`src/rtl/wbu_commit_arbiter.sv`:
```
// Writeback commit arbiter: pops way0/way1 WBU buffer entries in pID order and drives
// two registered integer register-file write ports (port 0 older, port 1 younger).
module wbu_commit_arbiter #(
  parameter int unsigned DATA_WIDTH  = 64,
  parameter int unsigned ADDR_WIDTH  = 5,
  parameter int unsigned PID_WIDTH   = 2,
  parameter int unsigned STALL_LIMIT = 16
) (
  input  logic                  clk,
  input  logic                  reset_n,
  input  logic                  way0_valid_i,
  input  logic                  way0_wen_i,
  input  logic [ADDR_WIDTH-1:0] way0_rd_addr_i,
  input  logic [DATA_WIDTH-1:0] way0_rd_data_i,
  input  logic [PID_WIDTH-1:0]  way0_pid_i,
  output logic                  way0_ready_o,
  input  logic                  way1_valid_i,
  input  logic                  way1_wen_i,
  input  logic [ADDR_WIDTH-1:0] way1_rd_addr_i,
  input  logic [DATA_WIDTH-1:0] way1_rd_data_i,
  input  logic [PID_WIDTH-1:0]  way1_pid_i,
  output logic                  way1_ready_o,
  input  logic                  commit_en_i,
  input  logic                  flush_i,
  input  logic [PID_WIDTH-1:0]  flush_pid_i,
  output logic                  rf_wen0_o,
  output logic [ADDR_WIDTH-1:0] rf_waddr0_o,
  output logic [DATA_WIDTH-1:0] rf_wdata0_o,
  output logic                  rf_wen1_o,
  output logic [ADDR_WIDTH-1:0] rf_waddr1_o,
  output logic [DATA_WIDTH-1:0] rf_wdata1_o,
  output logic [1:0]            retired_o,
  output logic [PID_WIDTH-1:0]  exp_pid_o,
  output logic                  pid_conflict_o,
  output logic                  deadlock_o
);

  localparam int unsigned CNT_WIDTH = $clog2(STALL_LIMIT + 1);
  localparam logic [CNT_WIDTH-1:0] CNT_MAX = CNT_WIDTH'(STALL_LIMIT);

  logic [PID_WIDTH-1:0]  exp_pid;
  logic [PID_WIDTH-1:0]  exp_pid_p1;
  logic [CNT_WIDTH-1:0]  stall_cnt;
  logic [CNT_WIDTH-1:0]  stall_nxt;
  logic                  active;
  logic                  m0, m1, n0, n1;
  logic                  c0, c1, swap, conflict;
  logic [1:0]            n_commit;
  logic                  p0_commit, p1_commit;
  logic                  p0_wen, p1_wen;
  logic [ADDR_WIDTH-1:0] p0_addr, p1_addr;
  logic [DATA_WIDTH-1:0] p0_data, p1_data;
  logic                  p0_from_way1;
  logic                  waw;

  assign active     = commit_en_i & ~flush_i;
  assign exp_pid_p1 = exp_pid + PID_WIDTH'(1);
  assign m0 = way0_valid_i & (way0_pid_i == exp_pid);
  assign m1 = way1_valid_i & (way1_pid_i == exp_pid);
  assign n0 = way0_valid_i & (way0_pid_i == exp_pid_p1);
  assign n1 = way1_valid_i & (way1_pid_i == exp_pid_p1);

  // Commit selection; swap means way1 is the older entry and goes to port 0
  always_comb begin
    c0       = 1'b0;
    c1       = 1'b0;
    swap     = 1'b0;
    conflict = 1'b0;
    if (active) begin
      if (m0 && n1) begin
        c0 = 1'b1;
        c1 = 1'b1;
      end else if (m1 && n0) begin
        c0   = 1'b1;
        c1   = 1'b1;
        swap = 1'b1;
      end else if (m0 && m1) begin
        c0       = 1'b1;
        conflict = 1'b1;
      end else if (m0) begin
        c0 = 1'b1;
      end else if (m1) begin
        c1 = 1'b1;
      end
    end
  end

  assign way0_ready_o = c0;
  assign way1_ready_o = c1;
  assign n_commit     = {1'b0, c0} + {1'b0, c1};

  assign p0_commit    = c0 | c1;
  assign p1_commit    = c0 & c1;
  assign p0_from_way1 = swap | (c1 & ~c0);
  assign p0_wen  = p0_from_way1 ? way1_wen_i     : way0_wen_i;
  assign p0_addr = p0_from_way1 ? way1_rd_addr_i : way0_rd_addr_i;
  assign p0_data = p0_from_way1 ? way1_rd_data_i : way0_rd_data_i;
  assign p1_wen  = swap ? way0_wen_i     : way1_wen_i;
  assign p1_addr = swap ? way0_rd_addr_i : way1_rd_addr_i;
  assign p1_data = swap ? way0_rd_data_i : way1_rd_data_i;

  // Same-cycle WAW: the younger write on port 1 wins
  assign waw = p1_commit & p0_wen & p1_wen & (p0_addr == p1_addr) & (p0_addr != '0);

  always_comb begin
    stall_nxt = stall_cnt;
    if (flush_i || (n_commit != 2'd0)) begin
      stall_nxt = '0;
    end else if (commit_en_i && (way0_valid_i || way1_valid_i) && (stall_cnt != CNT_MAX)) begin
      stall_nxt = stall_cnt + CNT_WIDTH'(1);
    end
  end

  always_ff @(posedge clk or negedge reset_n) begin
    if (!reset_n) begin
      rf_wen0_o      <= 1'b0;
      rf_waddr0_o    <= '0;
      rf_wdata0_o    <= '0;
      rf_wen1_o      <= 1'b0;
      rf_waddr1_o    <= '0;
      rf_wdata1_o    <= '0;
      retired_o      <= 2'd0;
      exp_pid        <= '0;
      stall_cnt      <= '0;
      pid_conflict_o <= 1'b0;
      deadlock_o     <= 1'b0;
    end else begin
      rf_wen0_o <= p0_commit & p0_wen & (p0_addr != '0) & ~waw;
      rf_wen1_o <= p1_commit & p1_wen & (p1_addr != '0);
      if (p0_commit) begin
        rf_waddr0_o <= p0_addr;
        rf_wdata0_o <= p0_data;
      end
      if (p1_commit) begin
        rf_waddr1_o <= p1_addr;
        rf_wdata1_o <= p1_data;
      end
      retired_o      <= n_commit;
      exp_pid        <= flush_i ? flush_pid_i : exp_pid + PID_WIDTH'(n_commit);
      stall_cnt      <= stall_nxt;
      pid_conflict_o <= pid_conflict_o | conflict;
      deadlock_o     <= deadlock_o | (stall_nxt == CNT_MAX);
    end
  end

  assign exp_pid_o = exp_pid;

endmodule

```
`config.mk`:
```
export PLATFORM = asap7
export DESIGN_NAME = wbu_commit_arbiter
export DESIGN_NICKNAME = d
export VERILOG_FILES = /design/src/rtl/wbu_commit_arbiter.sv
export SDC_FILE = /design/constraint.sdc
export NUM_CORES = 1
export LEC_CHECK = 0
export BUFFER_PORTS_ARGS = -buffer_cell BUFx4_ASAP7_75t_R
export CAP_MARGIN = 5
export CORE_ASPECT_RATIO = 0.7
export CORE_MARGIN = 2.5
export CORE_UTILIZATION = 40
export CORNER = BC
export CTS_CLUSTER_SIZE = 40
export DETAILED_ROUTE_END_ITERATION = 6
export PLACE_DENSITY = 0.7
export SLEW_MARGIN = 20
export SYNTH_ARGS = -nofsm -noshare
export SYNTH_HDL_FRONTEND = slang
export SYNTH_SLANG_ARGS = --single-unit
```
`constraint.sdc`:
```
# times in ps, capacitances in fF
create_clock -name clk -period 400 [get_ports clk]
set_input_delay 120 -clock clk [delete_from_list [all_inputs] [get_ports clk]]
set_output_delay 120 -clock clk [all_outputs]
set_load 5 [all_outputs]
```
==> impl_metrics.toml, run 1 <==
[power]
ir_drop_mv = 7.94
pwr-share-comb = 0.504
p_int_uw = 2230
pwr-share-clk = 0.203
p_leak_uw = 0.0984
switching_share = 0.371
seqPwrFrac = 0.293
p_sw_uw = 1320
power_density_nw_per_um2 = 19900

[sta]
skew_ps = 4.54
setup-violations-final = 0
worst_slack_ps = 18.6
tns_ps = 0
slew_headroom = 0.313
hold_viol = 0
fmax_mhz = 2620
finalCritPeriodShare = 0.954
slew_violations = 0
rsz0062_at_grt = "no"
period_needed_ps = 381
worst_pin_slew_ps = 220

[die]
rows = 55
start_util = 0.413
die_area_um2 = 544
die-height_um = 20.3
ioPinCount = 300
core_um2 = 323
fp.dieW_um = 26.8

[routing]
first_pass_iters = 6
route.m4.wl_um = 662
routed-wl-m3_um = 1760
ant_nets = 0
drt-m2-wl_um = 1520
wl_per_cell_um = 2.79
first_iter_violations = 210
wl_um = 4350
via_count = 11400
drc = 0
vias_per_cell = 7.31

[cells_and_area]
final_nets = 1591
area_growth_pct = 33.7
antennaDiodeCount = 0
utilization = 0.552
drive_above_1_share = 0.369

[placed_design]
globalplace.congestion = 0.555
post-place-ws_ps = 9.22
hpwl_um = 3170
io_buffers = 299

[clock_tree]
post_cts_resized = 0
postCtsSetupBuffers = 0
cts.clk_slew.worst_paths_ps = 10
holdBufCountCts = 0
clkLatencyLatePin_ps = 60
cts_tree = "built"
htreeDepth = 4
numCtsBuffers = 17
cts_sinks = 151
cts_root_buffer = "BUFx8"
clock_path_buffers = 2

[global_routing]
overflow = 0
grt_usage = 0.0936
grt_max_degree = 77
grt_pass1_wl_um = 6320
grt_pass1_vias = 10200

[critical_path]
required_ps = 280
cp-end-kind = "output port"
cp_slowest_cell = "AND5x2"
reg2reg_to = "rf_wdata1_o[29]"
path_class = "in -> out"
r2r_slack_ps = 42
critPathMaxStageDelay_ps = 34
worstPathArrival_ps = 261
r2r_cells = 8
r2r-start = "exp_pid_o[0]"
crit_path_start = "way1_pid_i[1]"
cp_common_cell = "BUFx4"
critPathCapture = "way0_ready_o"
worstPathCellList = "BUFx4, XOR2x2, AND5x2, AND2x2, AOI22x1, INVx1, BUFx4"
crit_fanout = 4
critPathLaunchType = "primary input"

[outcome]
status = "finished, final reports clean"

[min_path]
hp-class = "reg -> reg"

[synthesis]
synthTopCellsByArea = "DFFASRHQNx1, AO21x1, OA21x2, AOI21x1, OAI21x1"
yosysTopAreaCell = "DFFASRHQNx1"
syn-cell-area_um2 = 133
synth_most_common_cell = "AO21x1"
async_flop_share = 1.00
avgSynthCellArea_um2 = 0.130
synth_top_area_frac = 0.429
ys_types = 31
ys.flop_type = "DFFASRHQNx1"
synth_seq_cells = 151
synth_cells = 1028
yosys_warnings = 1
ys_seq_area_frac = 0.429
synth_commonest_cells = "AO21x1, INVx1, DFFASRHQNx1"

[run]
max-cap-violations = 0
==> layer usage <==
| metal | track usage | part of all wire | vias to the layer above |
|---|---|---|---|
| M7 | 0 | 0 | - |
| M5 | 0.0534 | 0.093 | 2 |
| M2 | 0.202 | 0.35 | 6103 |
| M6 | 0 | 0 | 0 |
| M1 | - | - | 4085 |
| M4 | 0.0555 | 0.15 | 235 |
| M3 | 0.156 | 0.41 | 982 |
==> worst min-delay path by stage <==
stage / start / endpoint / slack (ps) / depth (start not counted)
floorplan: rf_waddr0_o[4] / rf_waddr0_o[4] / 38 / 1
global placement: rf_waddr0_o[4] / rf_waddr0_o[4] / 39 / 1
detailed placement: rf_waddr0_o[4] / rf_waddr0_o[4] / 40 / 1
CTS: rf_waddr0_o[4] / rf_waddr0_o[4] / 40 / 1
global route: rf_waddr0_o[4] / rf_waddr0_o[4] / 42 / 1
finish: rf_waddr0_o[4] / rf_waddr0_o[4] / 40 / 1
==> metrics by stage <==
step                      total power (µW)  hold slack, ps  instances  cell area (µm²)
after floorplan                       2200            38.0       1178              140
after global placement                2850            39.3       1528              171
after detailed placement              2860            39.7       1528              171
after CTS                             3580            39.9       1559              178
after global routing                  3660            41.6       1560              178
final                                 3550            39.7       1560              178
==> worst max-delay path, delay by kind of cell <==
| family | cells | cell delay [ps] |
|---|---|---|
| AND/OR/NAND/NOR | 2 | 53 |
| AO/OA/AOI/OAI | 1 | 12 |
| buffers and inverters | 3 | 47 |
| XOR/XNOR | 1 | 27 |
==> cells by family (layout without fill, tap and decap cells) <==
logic type | after synthesis | in the layout | share of synthesized area
adders and majority gates | 1 | 1 | 0.00153
and+or+nand+nor | 191 | 191 | 0.130
AOI/OAI and AO/OA | 431 | 431 | 0.326
other | 1 | 151 | 0.000328
buffers and inverters | 240 | 512 | 0.0973
xor gates and xnor gates | 13 | 13 | 0.0156
DFF | 151 | 151 | 0.429
==> layout make-up <==
cell class,count,area [µm²]
fill,1754,145
multi-input combinational,636,63.5
tap,110,3.21
sequential,151,57.2
inverter,157,6.87
clock buffer,21,6.08
clock inverter,10,0.831
tie,151,6.60
timing repair buffer,324,33.9
==> power by group through the flow <==
| stage | Clock [µW] | Combinational (µW) | Sequential, µW |
|---|---|---|---|
| finish | 721 | 1790 | 1040 |
| global route | 747 | 1870 | 1050 |
| CTS | 727 | 1810 | 1040 |
| detailed placement | 0 | 1810 | 1050 |
| global placement | 0 | 1800 | 1050 |
| floorplan | 0 | 1170 | 1030 |
==> flip-flops by register name, summed over array words and instances, names as in the netlist <==
| register | count |
|---|---|
| rf_wen1_o | 1 |
| rf_waddr0_o | 5 |
| rf_wen0_o | 1 |
| rf_wdata0_o | 64 |
| stall_cnt | 5 |
| pid_conflict_o | 1 |
| rf_waddr1_o | 5 |
| rf_wdata1_o | 64 |
| deadlock_o | 1 |
| retired_o | 2 |
| exp_pid_o | 2 |
==> cells in the final DEF, fill, tap and decap left out, drive strengths merged, types with 7 or more instances in the layout <==
cell type | netlist | final
DFFASRHQN | 151 | 151
BUF | 83 | 345
AO21 | 206 | 206
AOI21 | 69 | 69
AND2 | 74 | 74
INV | 157 | 167
OAI21 | 68 | 68
XNOR2 | 7 | 7
AND3 | 80 | 80
TIEHI | 1 | 151
OA21 | 79 | 79
No activity file was read; power rests on OpenSTA's default activity.
==> run 2, diff against run 1 <==
CAP_MARGIN = default   (was 5)
PLACE_DENSITY = 0.72   (was 0.7)
clock period = 325 ps   (was 400 ps; I/O delays follow)
==> impl_metrics.toml, run 2 (same netlist as run 1, synthesis figures left out) <==
[outcome]
status = "complete, but fails checks"
violations = "setup timing"

[clock_tree]
cts.clk_slew.worst_paths_ps = 10
numCtsBuffers = 17
htreeDepth = 4
holdBufCountCts = 0
clock_path_buffers = 2
cts_sinks = 151
cts_tree = "built"
clkLatencyLatePin_ps = 60
cts_root_buffer = "BUFx8"

[min_path]
hp-class = "reg -> reg"
whs_endpoint = "rf_waddr0_o[4]"
hp-start = "rf_waddr0_o[4]"
hold_path_depth = 1

[cells_and_area]
area_growth_pct = 36.1
largestRegisters = "rf_wdata0_o x64, rf_wdata1_o x64"
stdcell_area_um2 = 182
final_nets = 1624
antennaDiodeCount = 0
layout_common_cells = "BUFx4, AO21x1, INVx1"
utilization = 0.562
final_common_cell = "BUFx4"
fin_cells = 1594
drive_above_1_share = 0.385

[routing]
via_count = 11500
first_pass_iters = 6
drc = 0
wl_per_cell_um = 2.74
ant_nets = 0
wl_um = 4370
vias_per_cell = 7.24
first_iter_violations = 268

[die]
rows = 55
ioPinCount = 300
fp.dieW_um = 26.8
die-height_um = 20.3
start_util = 0.413
die_area_um2 = 544
core_um2 = 323

[run]
max-cap-violations = 0

[critical_path]
crit_fanout = 4
critPathLaunchType = "flop"
cp-end-kind = "output port"
r2r-start = "exp_pid_o[1]"
required_ps = 228
worstPathArrival_ps = 233
r2r_cells = 7
reg2reg_to = "rf_wdata0_o[3]"
r2r_slack_ps = 23
path_class = "reg -> out"

[global_routing]
grt_pass1_vias = 10100
overflow = 0
grt_usage = 0.0939
grt_pass1_wl_um = 6330
grt_max_degree = 77

[sta]
slew_headroom = 0.471
slew_violations = 0
worst_slack_ps = -5.24
period_needed_ps = 330
hold_viol = 0
setup-violations-final = 2
worst_pin_slew_ps = 169
skew_ps = 5.11
fmax_mhz = 3030
finalCritPeriodShare = 1.02
rsz0062_at_grt = "yes"

[power]
total_power_uw = 4390
ir_drop_mv = 11.6
p_leak_uw = 0.103
power_density_nw_per_um2 = 24200

[placed_design]
post-place-ws_ps = -18.6
dpl_cell_area_um2 = 174
globalplace.congestion = 0.551
dpl.cell_count = 1555
hpwl_um = 3350
io_buffers = 299
run 2: area by class of cell:
cell class	instances	area, µm²
Clock buffer	23	6.23
Tap cell	110	3.21
Multi-Input combinational cell	636	63.7
Timing Repair Buffer	357	36.8
Sequential cell	151	57.2
Clock inverter	9	0.787
Fill cell	1709	142
Inverter	157	6.97
Tie cell	151	6.60
run 2: metrics by stage:
step                hold slack, ps  setup TNS (ps)
floorplan                     38.0           -6.74
CTS                           40.2           -12.6
global route                  41.5           -26.6
finish                        39.9           -9.09
detailed placement            40.0           -1074
global placement              39.1            -777
run 2: layer usage:
metal	GRT usage	vias to the layer above	wire (µm)
M5	0.0448	2	356
M1	-	4153	-
M2	0.213	6237	1590
M4	0.0565	211	693
M7	0	-	0
M6	0	0	0
M3	0.154	945	1730
run 2: timing repair:
| item | 4_1_cts | 5_1_grt |
|---|---|---|
| setup buffers | 5 | 2 |
| pin swaps | 7 | 5 |
| resized for setup | 4 | 1 |
| endpoints found under the setup margin | 2 | 2 |
run 2: how the worst max path moves through the flow:
| stage | from | endpoint | slack, ps | cells past startpoint |
|---|---|---|---|---|
| 2_1_floorplan | way0_pid_i[1] | way0_ready_o | -4 | 6 |
| 3_3_place_gp | way0_pid_i[1] | rf_wdata0_o[4] | -16 | 8 |
| 3_5_place_dp | way0_pid_i[1] | rf_wdata0_o[2] | -19 | 8 |
| 4_1_cts | exp_pid_o[1] | way0_ready_o | -8 | 6 |
| 5_1_grt | exp_pid_o[0] | way0_ready_o | -14 | 6 |
| 6_report | exp_pid_o[0] | way0_ready_o | -5 | 6 |
run 2: critical path: stages (launching register included):
cell,delay [ps]
DFFASRHQNx1,53
XOR2x2,30
AND5x2,33
AND2x4,16
AOI22x1,15
INVx5,7
BUFx6f,13
run 2: report_power, final:
group	switching, µW	internal (µW)
Combinational	1150	1070
Sequential	145	1130
Clock	333	558
==> run 3, diff against run 2 <==
ABC_AREA = 1   (was default)
CORE_UTILIZATION = 45   (was 40)
PLACE_DENSITY = 0.8   (was 0.72)
SLEW_MARGIN = 15   (was 20)
==> impl_metrics.toml, run 3 <==
[outcome]
status = "complete, but fails checks"
violations = "setup timing"

[cells_and_area]
final_common_cell = "BUFx4"
layout_common_cells = "BUFx4, AO21x1, INVx1"
utilization = 0.637
drive_above_1_share = 0.382
n_fill_cell = 1446
antennaDiodeCount = 0
multi_input_area_um2 = 54.2
area_growth_pct = 36.7
final_nets = 1556
seq_area_um2 = 57.2
largestRegisters = "rf_wdata0_o x64, rf_wdata1_o x64"

[power]
total_power_uw = 3030
ir_drop_mv = 5.68
power_density_nw_per_um2 = 17800
p_leak_uw = 0.0988

[global_routing]
overflow = 0
grt_usage = 0.0999
grt_pass1_wl_um = 5850
grt_max_degree = 57
grt_pass1_vias = 9645

[critical_path]
required_ps = 228
crit_path_start = "exp_pid_o[0]"
cp_slowest_cell = "DFFASRHQNx1"
r2r_slack_ps = 14
cp_common_cell = "BUFx6f"
worstPathArrival_ps = 229
crit_fanout = 5
path_class = "reg -> out"
worstPathCellList = "XOR2x2, BUFx6f, NAND3x2, NOR2x1, AOI21x1, INVx1, BUFx6f"
critPathLaunchType = "flop"
cp-end-kind = "output port"
r2r_cells = 9
critPathMaxStageDelay_ps = 56
r2r-start = "exp_pid_o[1]"
critPathCapture = "way0_ready_o"
cp.depth = 7
critPathBufInv = 3
critical_path.top_delay_family = "flip-flops"
reg2reg_to = "rf_wdata1_o[30]"

[sta]
hold_viol = 0
setup-violations-final = 2
tns_ps = -2.04
skew_ps = 4.10
slew_headroom = 0.440
fmax_mhz = 3070
worst_pin_slew_ps = 179
rsz0062_at_grt = "yes"
period_needed_ps = 326
finalCritPeriodShare = 1.00
worst_slack_ps = -1.09
slew_violations = 0

[clock_tree]
cts_tree = "built"
cts_root_buffer = "BUFx4"
clkLatencyLatePin_ps = 63
numCtsBuffers = 17
cts_sinks = 151
htreeDepth = 4
clock_path_buffers = 2
cts.clk_slew.worst_paths_ps = 13
holdBufCountCts = 0

[routing]
wl_um = 4000
via_count = 10900
ant_nets = 0
drc = 0
first_iter_violations = 250
first_pass_iters = 4
wl_per_cell_um = 2.64
vias_per_cell = 7.18

[die]
die_area_um2 = 471
rows = 50
core_um2 = 268
start_util = 0.466
die-height_um = 18.9
ioPinCount = 300
fp.dieW_um = 24.9

[synthesis]
synthTopCellsByArea = "DFFASRHQNx1, AO21x1, INVx1, OA21x2, OA211x2"
ys_seq_area_frac = 0.459
ys.flop_type = "DFFASRHQNx1"
async_flop_share = 1.00
synth_commonest_cells = "AO21x1, INVx1, DFFASRHQNx1"
synth_seq_cells = 151
yosysTopAreaCell = "DFFASRHQNx1"
ys_types = 28
avgSynthCellArea_um2 = 0.132
synth_cells = 947
synth_top_area_frac = 0.459
synth_most_common_cell = "AO21x1"
yosys_warnings = 1
syn-cell-area_um2 = 125

[min_path]
hp-class = "reg -> reg"

[run]
max-cap-violations = 0

[placed_design]
hpwl_um = 3090
io_buffers = 299
globalplace.congestion = 0.587
==> run 3: changes by cell type in the layout (fill, tap and decap cells not counted), sizes merged, moves of 52 or more <==
cell   change
AND3      -70
AND2      -68
AOI21     -60
OA211     +57
AO21      +56
OAI21     -52
==> run 3: cell type report <==
class / count / area share
Tap cell: 100 / 0.0171
Sequential cell: 151 / 0.336
Timing Repair Buffer: 356 / 0.215
Tie cell: 151 / 0.0388
Multi-Input combinational cell: 549 / 0.318
Inverter: 177 / 0.0458
Clock buffer: 19 / 0.0216
Clock inverter: 12 / 0.00787
==> run 3: power breakdown <==
part / switching (µW) / total [µW] / internal (µW) / leakage (µW)
Combinational: 762 / 1420 / 661 / 0.0776
Clock: 306 / 646 / 340 / 0.00434
Sequential: 72.7 / 963 / 891 / 0.0169
==> run 3: what timing repair did <==
action,4_1_cts,5_1_grt
pin swaps,10,1
gates resized for setup,5,0
setup buffers,8,1
setup endpoints to repair,2,2
hold endpoints to repair,0,0
==> run 3: stage by stage <==
step	hold slack [ps]	worst slack (ps)	area (µm²)	cells
floorplan	35.8	0.837	131	1097
global placement	37.2	-1.54	164	1475
detailed placement	37.1	-4.14	164	1475
CTS	37.9	-4.53	170	1514
global route	36.4	-11.0	170	1515
finish	38.1	-1.09	170	1515
==> run 3: logic make-up (layout without fill, tap and decap cells) <==
kind of cell,Yosys count,count (layout),share of synthesized area
compound gates,412,412,0.316
xor+xnor,11,11,0.0143
fa+ha+maj,1,1,0.00164
buf+inv,246,564,0.107
flops,151,151,0.459
other cells,1,151,0.000351
simple gates,125,125,0.101
==> run 3: worst register-to-register path: cells and delay by family, from the launching register on <==
family	cells	stage delay, ps
AOI/OAI and AO/OA	3	117
xor gates and xnor gates	2	61
buffers and inverters	3	60
DFF	1	56
and+or+nand+nor	1	10
==> run 3: metal layers <==
layer  GRT usage  vias to the layer above  wire length, µm
M1             -                     3862                -
M2         0.219                     5806             1340
M3         0.172                      978             1640
M4        0.0565                      226              688
M5        0.0499                        0              336
M6             0                        0                0
M7             0                        -                0
==> run 3: worst min path at each step <==
stage / start / endpoint / cells after the start
4_1_cts: deadlock_o / deadlock_o / 1
3_3_place_gp: deadlock_o / deadlock_o / 1
2_1_floorplan: deadlock_o / deadlock_o / 1
3_5_place_dp: deadlock_o / deadlock_o / 1
5_1_grt: reset_n / rf_wdata1_o[58] / 1
6_report: deadlock_o / deadlock_o / 1
